<file path="src/rtl/phoenix_switch_control_pkg.sv">
`default_nettype none
// +----------------------------------------------------------------------------+
// | Module  : phoenix_switch_control_pkg                                       |
// | Purpose : Shared constants for the phoenix router switch controller:       |
// |           port count, port indices and FSM state codes.                    |
// | Ports   : none (package)                                                   |
// | Rev     : 1.0  initial release                                             |
// +----------------------------------------------------------------------------+
package phoenix_switch_control_pkg;

  localparam int NPORT = 5;

  // Port indices; also the encoding used in the mux_in / mux_out tables.
  localparam logic [2:0] EAST  = 3'd0;
  localparam logic [2:0] WEST  = 3'd1;
  localparam logic [2:0] NORTH = 3'd2;
  localparam logic [2:0] SOUTH = 3'd3;
  localparam logic [2:0] LOCAL = 3'd4;

  // Controller FSM state codes.
  localparam logic [2:0] S_IDLE  = 3'd0;
  localparam logic [2:0] S_ARB   = 3'd1;
  localparam logic [2:0] S_ROUTE = 3'd2;
  localparam logic [2:0] S_CHECK = 3'd3;
  localparam logic [2:0] S_GRANT = 3'd4;

endpackage
`default_nettype wire

</file>
<file path="src/rtl/phoenix_switch_control_rr_arbiter.sv">
`default_nettype none
// +----------------------------------------------------------------------------+
// | Module  : phoenix_switch_control_rr_arbiter                                |
// | Purpose : Combinational 5-way round-robin select. The search starts at     |
// |           ptr+1 (mod NPORT) and returns the first requesting index.        |
// | Ports   : req   in  NPORT  pending requests                                |
// |           ptr   in  3      index granted last time                         |
// |           grant out 3      selected index (ptr when nothing requests)      |
// |           valid out 1      at least one request present                    |
// | Rev     : 1.0  initial release                                             |
// +----------------------------------------------------------------------------+
module phoenix_switch_control_rr_arbiter
  import phoenix_switch_control_pkg::*;
(
  input  logic [NPORT-1:0] req,
  input  logic [2:0]       ptr,
  output logic [2:0]       grant,
  output logic             valid
);

  logic [2:0] w_idx;

  // Walk the candidates from farthest to nearest so the nearest requester
  // after ptr is the last one written and therefore wins.
  always_comb begin
    grant = ptr;
    valid = 1'b0;
    w_idx = ptr;
    for (int i = NPORT; i >= 1; i--) begin
      w_idx = 3'((int'(ptr) + i) % NPORT);
      if (req[w_idx]) begin
        grant = w_idx;
        valid = 1'b1;
      end
    end
  end

endmodule
`default_nettype wire

</file>
<file path="src/rtl/phoenix_switch_control.sv">
`default_nettype none
// +----------------------------------------------------------------------------+
// | Module  : phoenix_switch_control                                           |
// | Purpose : Routing/arbitration controller for the five router input ports.  |
// |           Picks a pending header round-robin, computes its XY route,       |
// |           grants it when the target output is free, keeps the crossbar     |
// |           connection tables and releases a connection when the owning      |
// |           buffer's sender falls.                                           |
// | Ports   : clock, reset (sync, active-high)                                 |
// |           address  in  ADDR_W          this router's {x,y}                 |
// |           h        in  NPORT           per-input routing request           |
// |           sender   in  NPORT           per-input connection in use         |
// |           data_in  in  NPORT*TAM_FLIT  per-input buffer head               |
// |           ack_h    out NPORT           one-hot one-cycle routing grant     |
// |           out_busy out NPORT           output allocated                    |
// |           in_conn  out NPORT           input connected                     |
// |           mux_in   out NPORT*3         per output: source input index      |
// |           mux_out  out NPORT*3         per input: destination output index |
// | Rev     : 1.0  initial release                                             |
// +----------------------------------------------------------------------------+
module phoenix_switch_control
  import phoenix_switch_control_pkg::*;
#(
  parameter int TAM_FLIT = 16,
  parameter int ADDR_W   = 8
) (
  input  logic                      clock,
  input  logic                      reset,
  input  logic [ADDR_W-1:0]         address,
  input  logic [NPORT-1:0]          h,
  input  logic [NPORT-1:0]          sender,
  input  logic [NPORT*TAM_FLIT-1:0] data_in,
  output logic [NPORT-1:0]          ack_h,
  output logic [NPORT-1:0]          out_busy,
  output logic [NPORT-1:0]          in_conn,
  output logic [NPORT*3-1:0]        mux_in,
  output logic [NPORT*3-1:0]        mux_out
);

  localparam int HALF = ADDR_W / 2;

  logic [2:0]         r_state;
  logic [2:0]         r_sel;
  logic [2:0]         r_dest;
  logic [2:0]         r_rr;
  logic [NPORT-1:0]   r_out_busy;
  logic [NPORT-1:0]   r_in_conn;
  logic [NPORT-1:0]   r_sender_d;
  logic [NPORT*3-1:0] r_mux_in;
  logic [NPORT*3-1:0] r_mux_out;

  logic [NPORT-1:0]   w_req;
  logic [2:0]         w_arb_grant;
  logic               w_arb_valid;
  logic [ADDR_W-1:0]  w_target;
  logic [NPORT-1:0]   w_release;
  logic [NPORT-1:0]   w_busy_nxt;
  logic [NPORT-1:0]   w_conn_nxt;

  // Only the low ADDR_W bits of each head carry the target address.
  logic w_unused_data_in;
  assign w_unused_data_in = ^data_in;

  // Unsigned XY routing: X is resolved first, then Y.
  function automatic logic [2:0] xy_route(input logic [ADDR_W-1:0] target,
                                          input logic [ADDR_W-1:0] here);
    logic [HALF-1:0] tx, ty, lx, ly;
    tx = target[ADDR_W-1:HALF];
    ty = target[HALF-1:0];
    lx = here[ADDR_W-1:HALF];
    ly = here[HALF-1:0];
    if (tx > lx)      return EAST;
    else if (tx < lx) return WEST;
    else if (ty > ly) return NORTH;
    else if (ty < ly) return SOUTH;
    else              return LOCAL;
  endfunction

  // Connected inputs do not compete for a new route.
  assign w_req = h & ~r_in_conn;

  phoenix_switch_control_rr_arbiter u_arb (
    .req   (w_req),
    .ptr   (r_rr),
    .grant (w_arb_grant),
    .valid (w_arb_valid)
  );

  assign w_target = data_in[int'(r_sel)*TAM_FLIT +: ADDR_W];

  // A connection ends on the falling edge of its buffer's sender.
  assign w_release = r_in_conn & r_sender_d & ~sender;

  // Release is applied before the grant; the two always concern different
  // ports, because CHECK judged the granted output on pre-release state.
  always_comb begin
    w_busy_nxt = r_out_busy;
    w_conn_nxt = r_in_conn;
    for (int p = 0; p < NPORT; p++) begin
      if (w_release[p]) begin
        w_conn_nxt[p]                   = 1'b0;
        w_busy_nxt[r_mux_out[p*3 +: 3]] = 1'b0;
      end
    end
    if (r_state == S_GRANT) begin
      w_busy_nxt[r_dest] = 1'b1;
      w_conn_nxt[r_sel]  = 1'b1;
    end
  end

  always_ff @(posedge clock) begin
    if (reset) begin
      r_state    <= S_IDLE;
      r_sel      <= EAST;
      r_dest     <= EAST;
      r_rr       <= LOCAL;
      r_out_busy <= '0;
      r_in_conn  <= '0;
      r_sender_d <= '0;
      r_mux_in   <= '0;
      r_mux_out  <= '0;
    end else begin
      r_sender_d <= sender;
      r_out_busy <= w_busy_nxt;
      r_in_conn  <= w_conn_nxt;
      case (r_state)
        S_IDLE: begin
          if (|w_req) r_state <= S_ARB;
        end
        S_ARB: begin
          if (w_arb_valid) begin
            r_sel   <= w_arb_grant;
            r_rr    <= w_arb_grant;
            r_state <= S_ROUTE;
          end else begin
            // Unreachable by the IDLE entry condition; abandon the pass.
            r_sel   <= r_rr;
            r_state <= S_IDLE;
          end
        end
        S_ROUTE: begin
          r_dest  <= xy_route(w_target, address);
          r_state <= S_CHECK;
        end
        S_CHECK: begin
          // A busy target drops back to IDLE; the request is retried on a
          // later pass once the pointer has moved on.
          r_state <= r_out_busy[r_dest] ? S_IDLE : S_GRANT;
        end
        S_GRANT: begin
          r_mux_in[int'(r_dest)*3 +: 3] <= r_sel;
          r_mux_out[int'(r_sel)*3 +: 3] <= r_dest;
          r_state                       <= S_IDLE;
        end
        default: r_state <= S_IDLE;
      endcase
    end
  end

  always_comb begin
    ack_h = '0;
    if (r_state == S_GRANT) ack_h[r_sel] = 1'b1;
  end

  assign out_busy = r_out_busy;
  assign in_conn  = r_in_conn;
  assign mux_in   = r_mux_in;
  assign mux_out  = r_mux_out;

endmodule
`default_nettype wire

</file>
<file path="config.mk">
export PLATFORM = ihp-sg13g2
export DESIGN_NAME = phoenix_switch_control
export DESIGN_NICKNAME = d
export VERILOG_FILES = /design/src/rtl/phoenix_switch_control_pkg.sv /design/src/rtl/phoenix_switch_control_rr_arbiter.sv /design/src/rtl/phoenix_switch_control.sv
export SDC_FILE = /design/constraint.sdc
export NUM_CORES = 1
export LEC_CHECK = 0
export ABC_AREA = 1
export BUFFER_PORTS_ARGS = -buffer_cell sg13g2_buf_2
export CAP_MARGIN = 20
export CORE_MARGIN = 25
export CORE_UTILIZATION = 57
export CTS_BUF_LIST = sg13g2_buf_8
export DETAILED_ROUTE_END_ITERATION = 16
export PLACE_DENSITY = 0.95
export SLEW_MARGIN = 25
export SYNTH_ARGS = -nofsm -noshare
export SYNTH_HDL_FRONTEND = slang
export SYNTH_SLANG_ARGS = --single-unit
</file>
<file path="constraint.sdc">
create_clock -name clock -period 2.3 [get_ports clock]
set_input_delay 0.115 -clock clock [delete_from_list [all_inputs] [get_ports clock]]
set_output_delay 0.115 -clock clock [all_outputs]
set_load 0.01 [all_outputs]
</file>
# Word-level counts from Yosys, hierarchy flattened
# Cells that the tools add are included.
[op_classes]
add_sub_neg = 7
multipliers = 2
div = 5
magnitude_cmp = 23
eq_ne = 5
n_shift = 5
mux = 60
bitwise = 17
reduce_logical = 9
[op_table]
columns = ["cell", "n"]
rows = [
  ["32-bit by 4-bit remainder unit with 32-bit output (second input constant)", 5],
  ["80-bit by 8-bit indexed part select with 8-bit output", 1],
  ["5-bit negation with 33-bit output", 2],
  ["3-bit by 33-bit variable shift with 15-bit output (first input constant)", 2],
  ["3-bit by 33-bit indexed part select with 15-bit output", 2],
  ["3-bit by 4-bit less-than comparator with 1-bit output (second input constant)", 12],
  ["5-bit AND", 8],
  ["5-bit two-way mux", 8],
  ["3-bit two-way mux", 12],
  ["5-bit NOT", 7],
  ["15-bit bitwise mux", 2],
  ["1-bit two-way mux", 23],
  ["1-bit demux with 3-bit select", 7],
  ["3-bit by 1-bit >= comparator with 1-bit output (second input constant)", 7],
  ["1-bit binary-select mux with 3-bit select", 6],
  ["3-bit one-hot mux with 4 select lines", 1],
  ["3-bit by 2-bit multiplier with 5-bit output (second input constant)", 2],
  ["5-bit OR", 2],
  ["3-bit by 2-bit adder with 4-bit output (second input constant)", 2],
  ["3-bit by 3-bit adder with 4-bit output (second input constant)", 2],
  ["4-bit greater-than comparator", 2],
  ["4-bit less-than comparator", 2],
  ["1-bit logical AND", 7],
  ["3-bit by 2-bit == test with 1-bit output (second input constant)", 2],
  ["other kinds (7)", 7],
]
[totals]
reg_bits = 57
out_inout_bits = 45
elab_cells = 142

# Logic depth before layout (Yosys ltp)
[depth]
word_depth = 17
ltp_mapped = 17
ltp_nobuf = 16

# Cells and area by module
# Synthesis repeated with hierarchy kept, for this count alone.
[hier_totals]
hier_cells = 580
hier_area_um2 = 7166.8
[modules_own_cells]
columns = ["mod", "instances", "cells_per_inst", "area_each_um2", "seq_area_each_um2"]
rows = [
  ["phoenix_switch_control", 1, 460, 6103.6, 2694.4],
  ["phoenix_switch_control_rr_arbiter", 1, 120, 1063.2, 0.0],
]

# Least setup slack after synthesis
# OpenSTA, ideal clock, no wires.
[synth_timing]
path_kind = "register -> register"
startpoint = "register r_sel[0] (netlist name)"
endpoint = "register r_sel[0]"
t_arrival_ns = 1.255
setup_slack_ns = 0.923
stages_incl_launch_ff = 14
synth_period_minus_slack_ns = 1.377
path_cell_list = "dfrbpq_1 > buf_16 > xor2_1 > nor2_2 > nor2_2 > a21oi_2 > a21oi_2 > nand2_2 > nor2_2 > nand3b_1 > nand2_2 > nand2_1 > nand2_1 > a21oi_2"
[synth_rtl]
columns = ["element", "line", "rtl"]
rows = [
  ["end signal: assignment", "phoenix_switch_control.sv:132", "r_sel <= w_arb_grant;"],
  ["end signal: assignment", "phoenix_switch_control.sv:137", "r_sel <= r_rr;"],
  ["end: declaration", "phoenix_switch_control.sv:43", "logic [2:0] r_sel;"],
]

# Worst setup path after layout
[layout_timing]
startpoint = "register r_rr[2]"
endpoint = "register r_sel[0]"
[layout_between]
elab_chain_len = 10
word_cells_on_any_way = 31
cone_classes = "add/sub (5); div (5); mux (21)"
[layout_lines]
columns = ["element", "line", "rtl"]
rows = [
  ["start: declaration", "phoenix_switch_control.sv:45", "logic [2:0] r_rr;"],
  ["start signal: assignment", "phoenix_switch_control.sv:133", "r_rr <= w_arb_grant;"],
  ["3-bit by 3-bit adder with 4-bit output", "phoenix_switch_control_rr_arbiter.sv:30", "w_idx = 3'((int'(ptr) + i) % NPORT);"],
  ["32-bit by 4-bit remainder unit with 32-bit output", "phoenix_switch_control_rr_arbiter.sv:30", ""],
  ["1-bit binary-select mux with 3-bit select", "phoenix_switch_control_rr_arbiter.sv:31", "if (req[w_idx]) begin"],
  ["1-bit two-way mux (implied by the code)", "phoenix_switch_control_rr_arbiter.sv:31", ""],
  ["3-bit two-way mux / 1-bit two-way mux (equally long branches) (5 in series)", "phoenix_switch_control_rr_arbiter.sv:31", ""],
  ["3-bit two-way mux *", "n/a", ""],
]
# Every way passes the cells marked *; elsewhere a longest branch is shown, timed or not. The select of a mux whose other input is x is not followed.
# A chain may end at the register's enable or synchronous reset.

==> out/metrics.cfg <==
[setup_path]
crit_path_max_incr_delay_ns=0.34
critPathSlowestCell=xor2_1
cp-end-kind=flip-flop
path_max_fanout=8
arrival_ns=1.88
cp-start-kind=flip-flop
cp_cell_sequence=buf_1 > xor2_1 > nor2_2 > nor2_2 > a21oi_2 > a21oi_2 > nand2_2 > nor2_2 > nand3b_1 > nand2_2 > nand2_1 > nand2_1 > a21oi_2
critPathKind=reg2reg
cp_top_family=simple AND/OR/NAND/NOR gates
critPathBufInv=1
worstPathRequired_ns=2.36

[route]
ant_nets=0
routed_via_density=6.03
topRoutingLayerUsed=Metal5
num_vias=4050
drtIter0Drc=412
wl_metal4_um=1240
wl_metal3_um=6240
wl_um=16300
drc=0
routedWlPerCell_um=24.3
dr.pass1.iters=5
wirelength_metal2_um=8780

[die]
die_area_um2=24400
tapCellCount=0
design.core.area_um2=10800
die_h_um=156
start_util_pct=59.8
fp.dieW_um=156
io_pins=145
placementRows=27

[final_layout]
drive_above_1_share_pct=20.8
multiInputGateArea_um2=3100
num_antenna_cells=0
design_area_um2=7950
syn2layout_area_growth_pct=23.3
seq_area_um2=2690
nFillCells=500
final_nets=773

[placement]
port_buffers=104
placed_area_um2=7730
routabilityCongestion=0.526
hpwl_um=13800

[clock_network]
ctsHoldBuffers=0
tritoncts=done
cts_resized=0
cts.sinks=55
clk_path_buf_depth=2
cts_setup_buffers=0
clock_latency_ns=0.17
cts-root-buf=buf_8
cts_buffers=9
htreeDepth=3
clk_pin_slew_ns=0.03

[synthesis]
netlist_area_um2=6450
synth.top_cells.by_area=dfrbpq_1 42%, nand2_1 10%, a21oi_1 8.2%, inv_1 6.8%, o21ai_1 6.1%
synthCells=502
synth_top_area_share_pct=41.8
ys_top_cells_by_count=93 x nand2_1, 80 x inv_1, 58 x a21oi_1, 55 x dfrbpq_1, 43 x o21ai_1
ys_warn_count=1
syn-mean-instance-area_um2=12.8
yosys.cell_types.count=33
synth-seq-cells=55
ys_seq_area_share_pct=41.8
ys.flop_type=dfrbpq_1
synth.most_common_cell=nand2_1
synth_area_leader_cell=dfrbpq_1

[sta]
period_needed_ns=1.82
skew_ns=0.00426
slew_violations=0
fin_tns_setup_ns=0
worst_slew_pin_slew_ns=0.414
fin_crit_sh_pct=79.3
relSlewSlack_pct=83.5
finalHoldViolations=0
drv_fanout=0
finalSetupViolCount=0
timing.fmax_mhz=549
rsz0062_at_grt=false

[global_routing]
antenna_found_initial=0
overflow=0
first_global_vias=3732
grt_max_degree=9
track_usage_pct=8.92
grt_pass1_wl_um=24400

[power_and_ir_drop]
p_per_area_nw_per_um2=380
ir_drop_mv=14.7
leakagePower_nw=222

[flow_run]
drv_cap=0

[status]
status=completed

[hold_path]
hold_path.class=in2reg

-- worst register-to-register path, stage by stage, from the launching register on --
cell and delay (ns):
dfrbpq_1 0.20, buf_1 0.19, xor2_1 0.34, nor2_2 0.13, nor2_2 0.09, a21oi_2 0.07, a21oi_2 0.09, nand2_2 0.09
nor2_2 0.08, nand3b_1 0.19, nand2_2 0.10, nand2_1 0.06, nand2_1 0.05, a21oi_2 0.03
-- state kept, by name, summed over array words and instances (netlist names) --
| signal | cells |
|---|---|
| r_dest | 3 |
| r_sel | 3 |
| in_conn | 5 |
| out_busy | 5 |
| r_state | 3 |
| mux_in | 15 |
| r_rr | 1 |
| r_sender_d | 5 |
| mux_out | 15 |
-- report_power, final --
part	total [mW]	switching [mW]	internal (mW)
sequential	1.41	0.0405	1.37
combinational	1.10	0.727	0.376
clock	0.510	0.220	0.289
-- area by class of cell --
| type | count | area share (%) |
|---|---|---|
| clock inverters | 1 | 0.0685 |
| tie cells | 55 | 5.02 |
| inverters | 84 | 5.89 |
| multi-input cells | 347 | 39.0 |
| clock buffers | 9 | 2.67 |
| flip-flops and latches | 55 | 33.9 |
| repair buffers | 121 | 13.4 |
-- metal layers --
metal | GRT usage [%] | vias to the layer above
Metal5 | 0 | -
Metal4 | 0.302 | 7
Metal3 | 12.3 | 267
Metal2 | 24.6 | 1783
Metal1 | - | 1993
-- logic make-up after synthesis --
family          synth area share [%]
compound gates                  20.4
xor+xnor                       0.450
buf+inv                         9.96
flops                           41.8
other cells                    0.113
simple gates                    27.3
-- layout by cell type (no fill, tap or decap), types with 2 or more instances in the layout --
cell	n
nand3_1	24
buf_1	17
nor2b_1	7
dfrbpq_1	55
a21oi_1	58
nor2_2	11
nand2_2	6
nand4_1	14
tiehi	55
buf_2	104
inv_2	3
and2_1	2
nand2_1	93
inv_1	81
a221oi_1	5
a21o_1	3
nand2b_1	3
buf_8	9
nand3b_1	2
and3_1	2
a21oi_2	4
nor2_1	37
o21ai_1	43
nor3_1	7
a22oi_1	21
-- metrics by stage --
step	hold slack, ns	setup slack [ns]	cells	power (mW)	util [%]
finish	0.0998	0.477	672	3.02	73.8
global route	0.0860	0.357	672	3.19	73.8
CTS	0.0914	0.522	672	3.01	73.8
detailed placement	0.279	0.563	662	2.49	71.7
global placement	0.276	0.634	662	2.44	71.7
floorplan	0.205	0.923	556	2.27	-
-- worst paths after layout --
path                                              from                       end  slack, ns  cells after the start
worst max-delay path              r_rr[2]$_SDFFE_PP1P_     r_sel[0]$_SDFFE_PP0P_       0.48                     13
worst min-delay path                         sender[3]  r_sender_d[3]$_SDFF_PP0_        0.1                      2
worst max register to register    r_rr[2]$_SDFFE_PP1P_     r_sel[0]$_SDFFE_PP0P_       0.48                     13
worst min register to register  mux_in[9]$_SDFFE_PP0P_    mux_in[9]$_SDFFE_PP0P_       0.29                      2
Power figures use the tool's default switching activity.
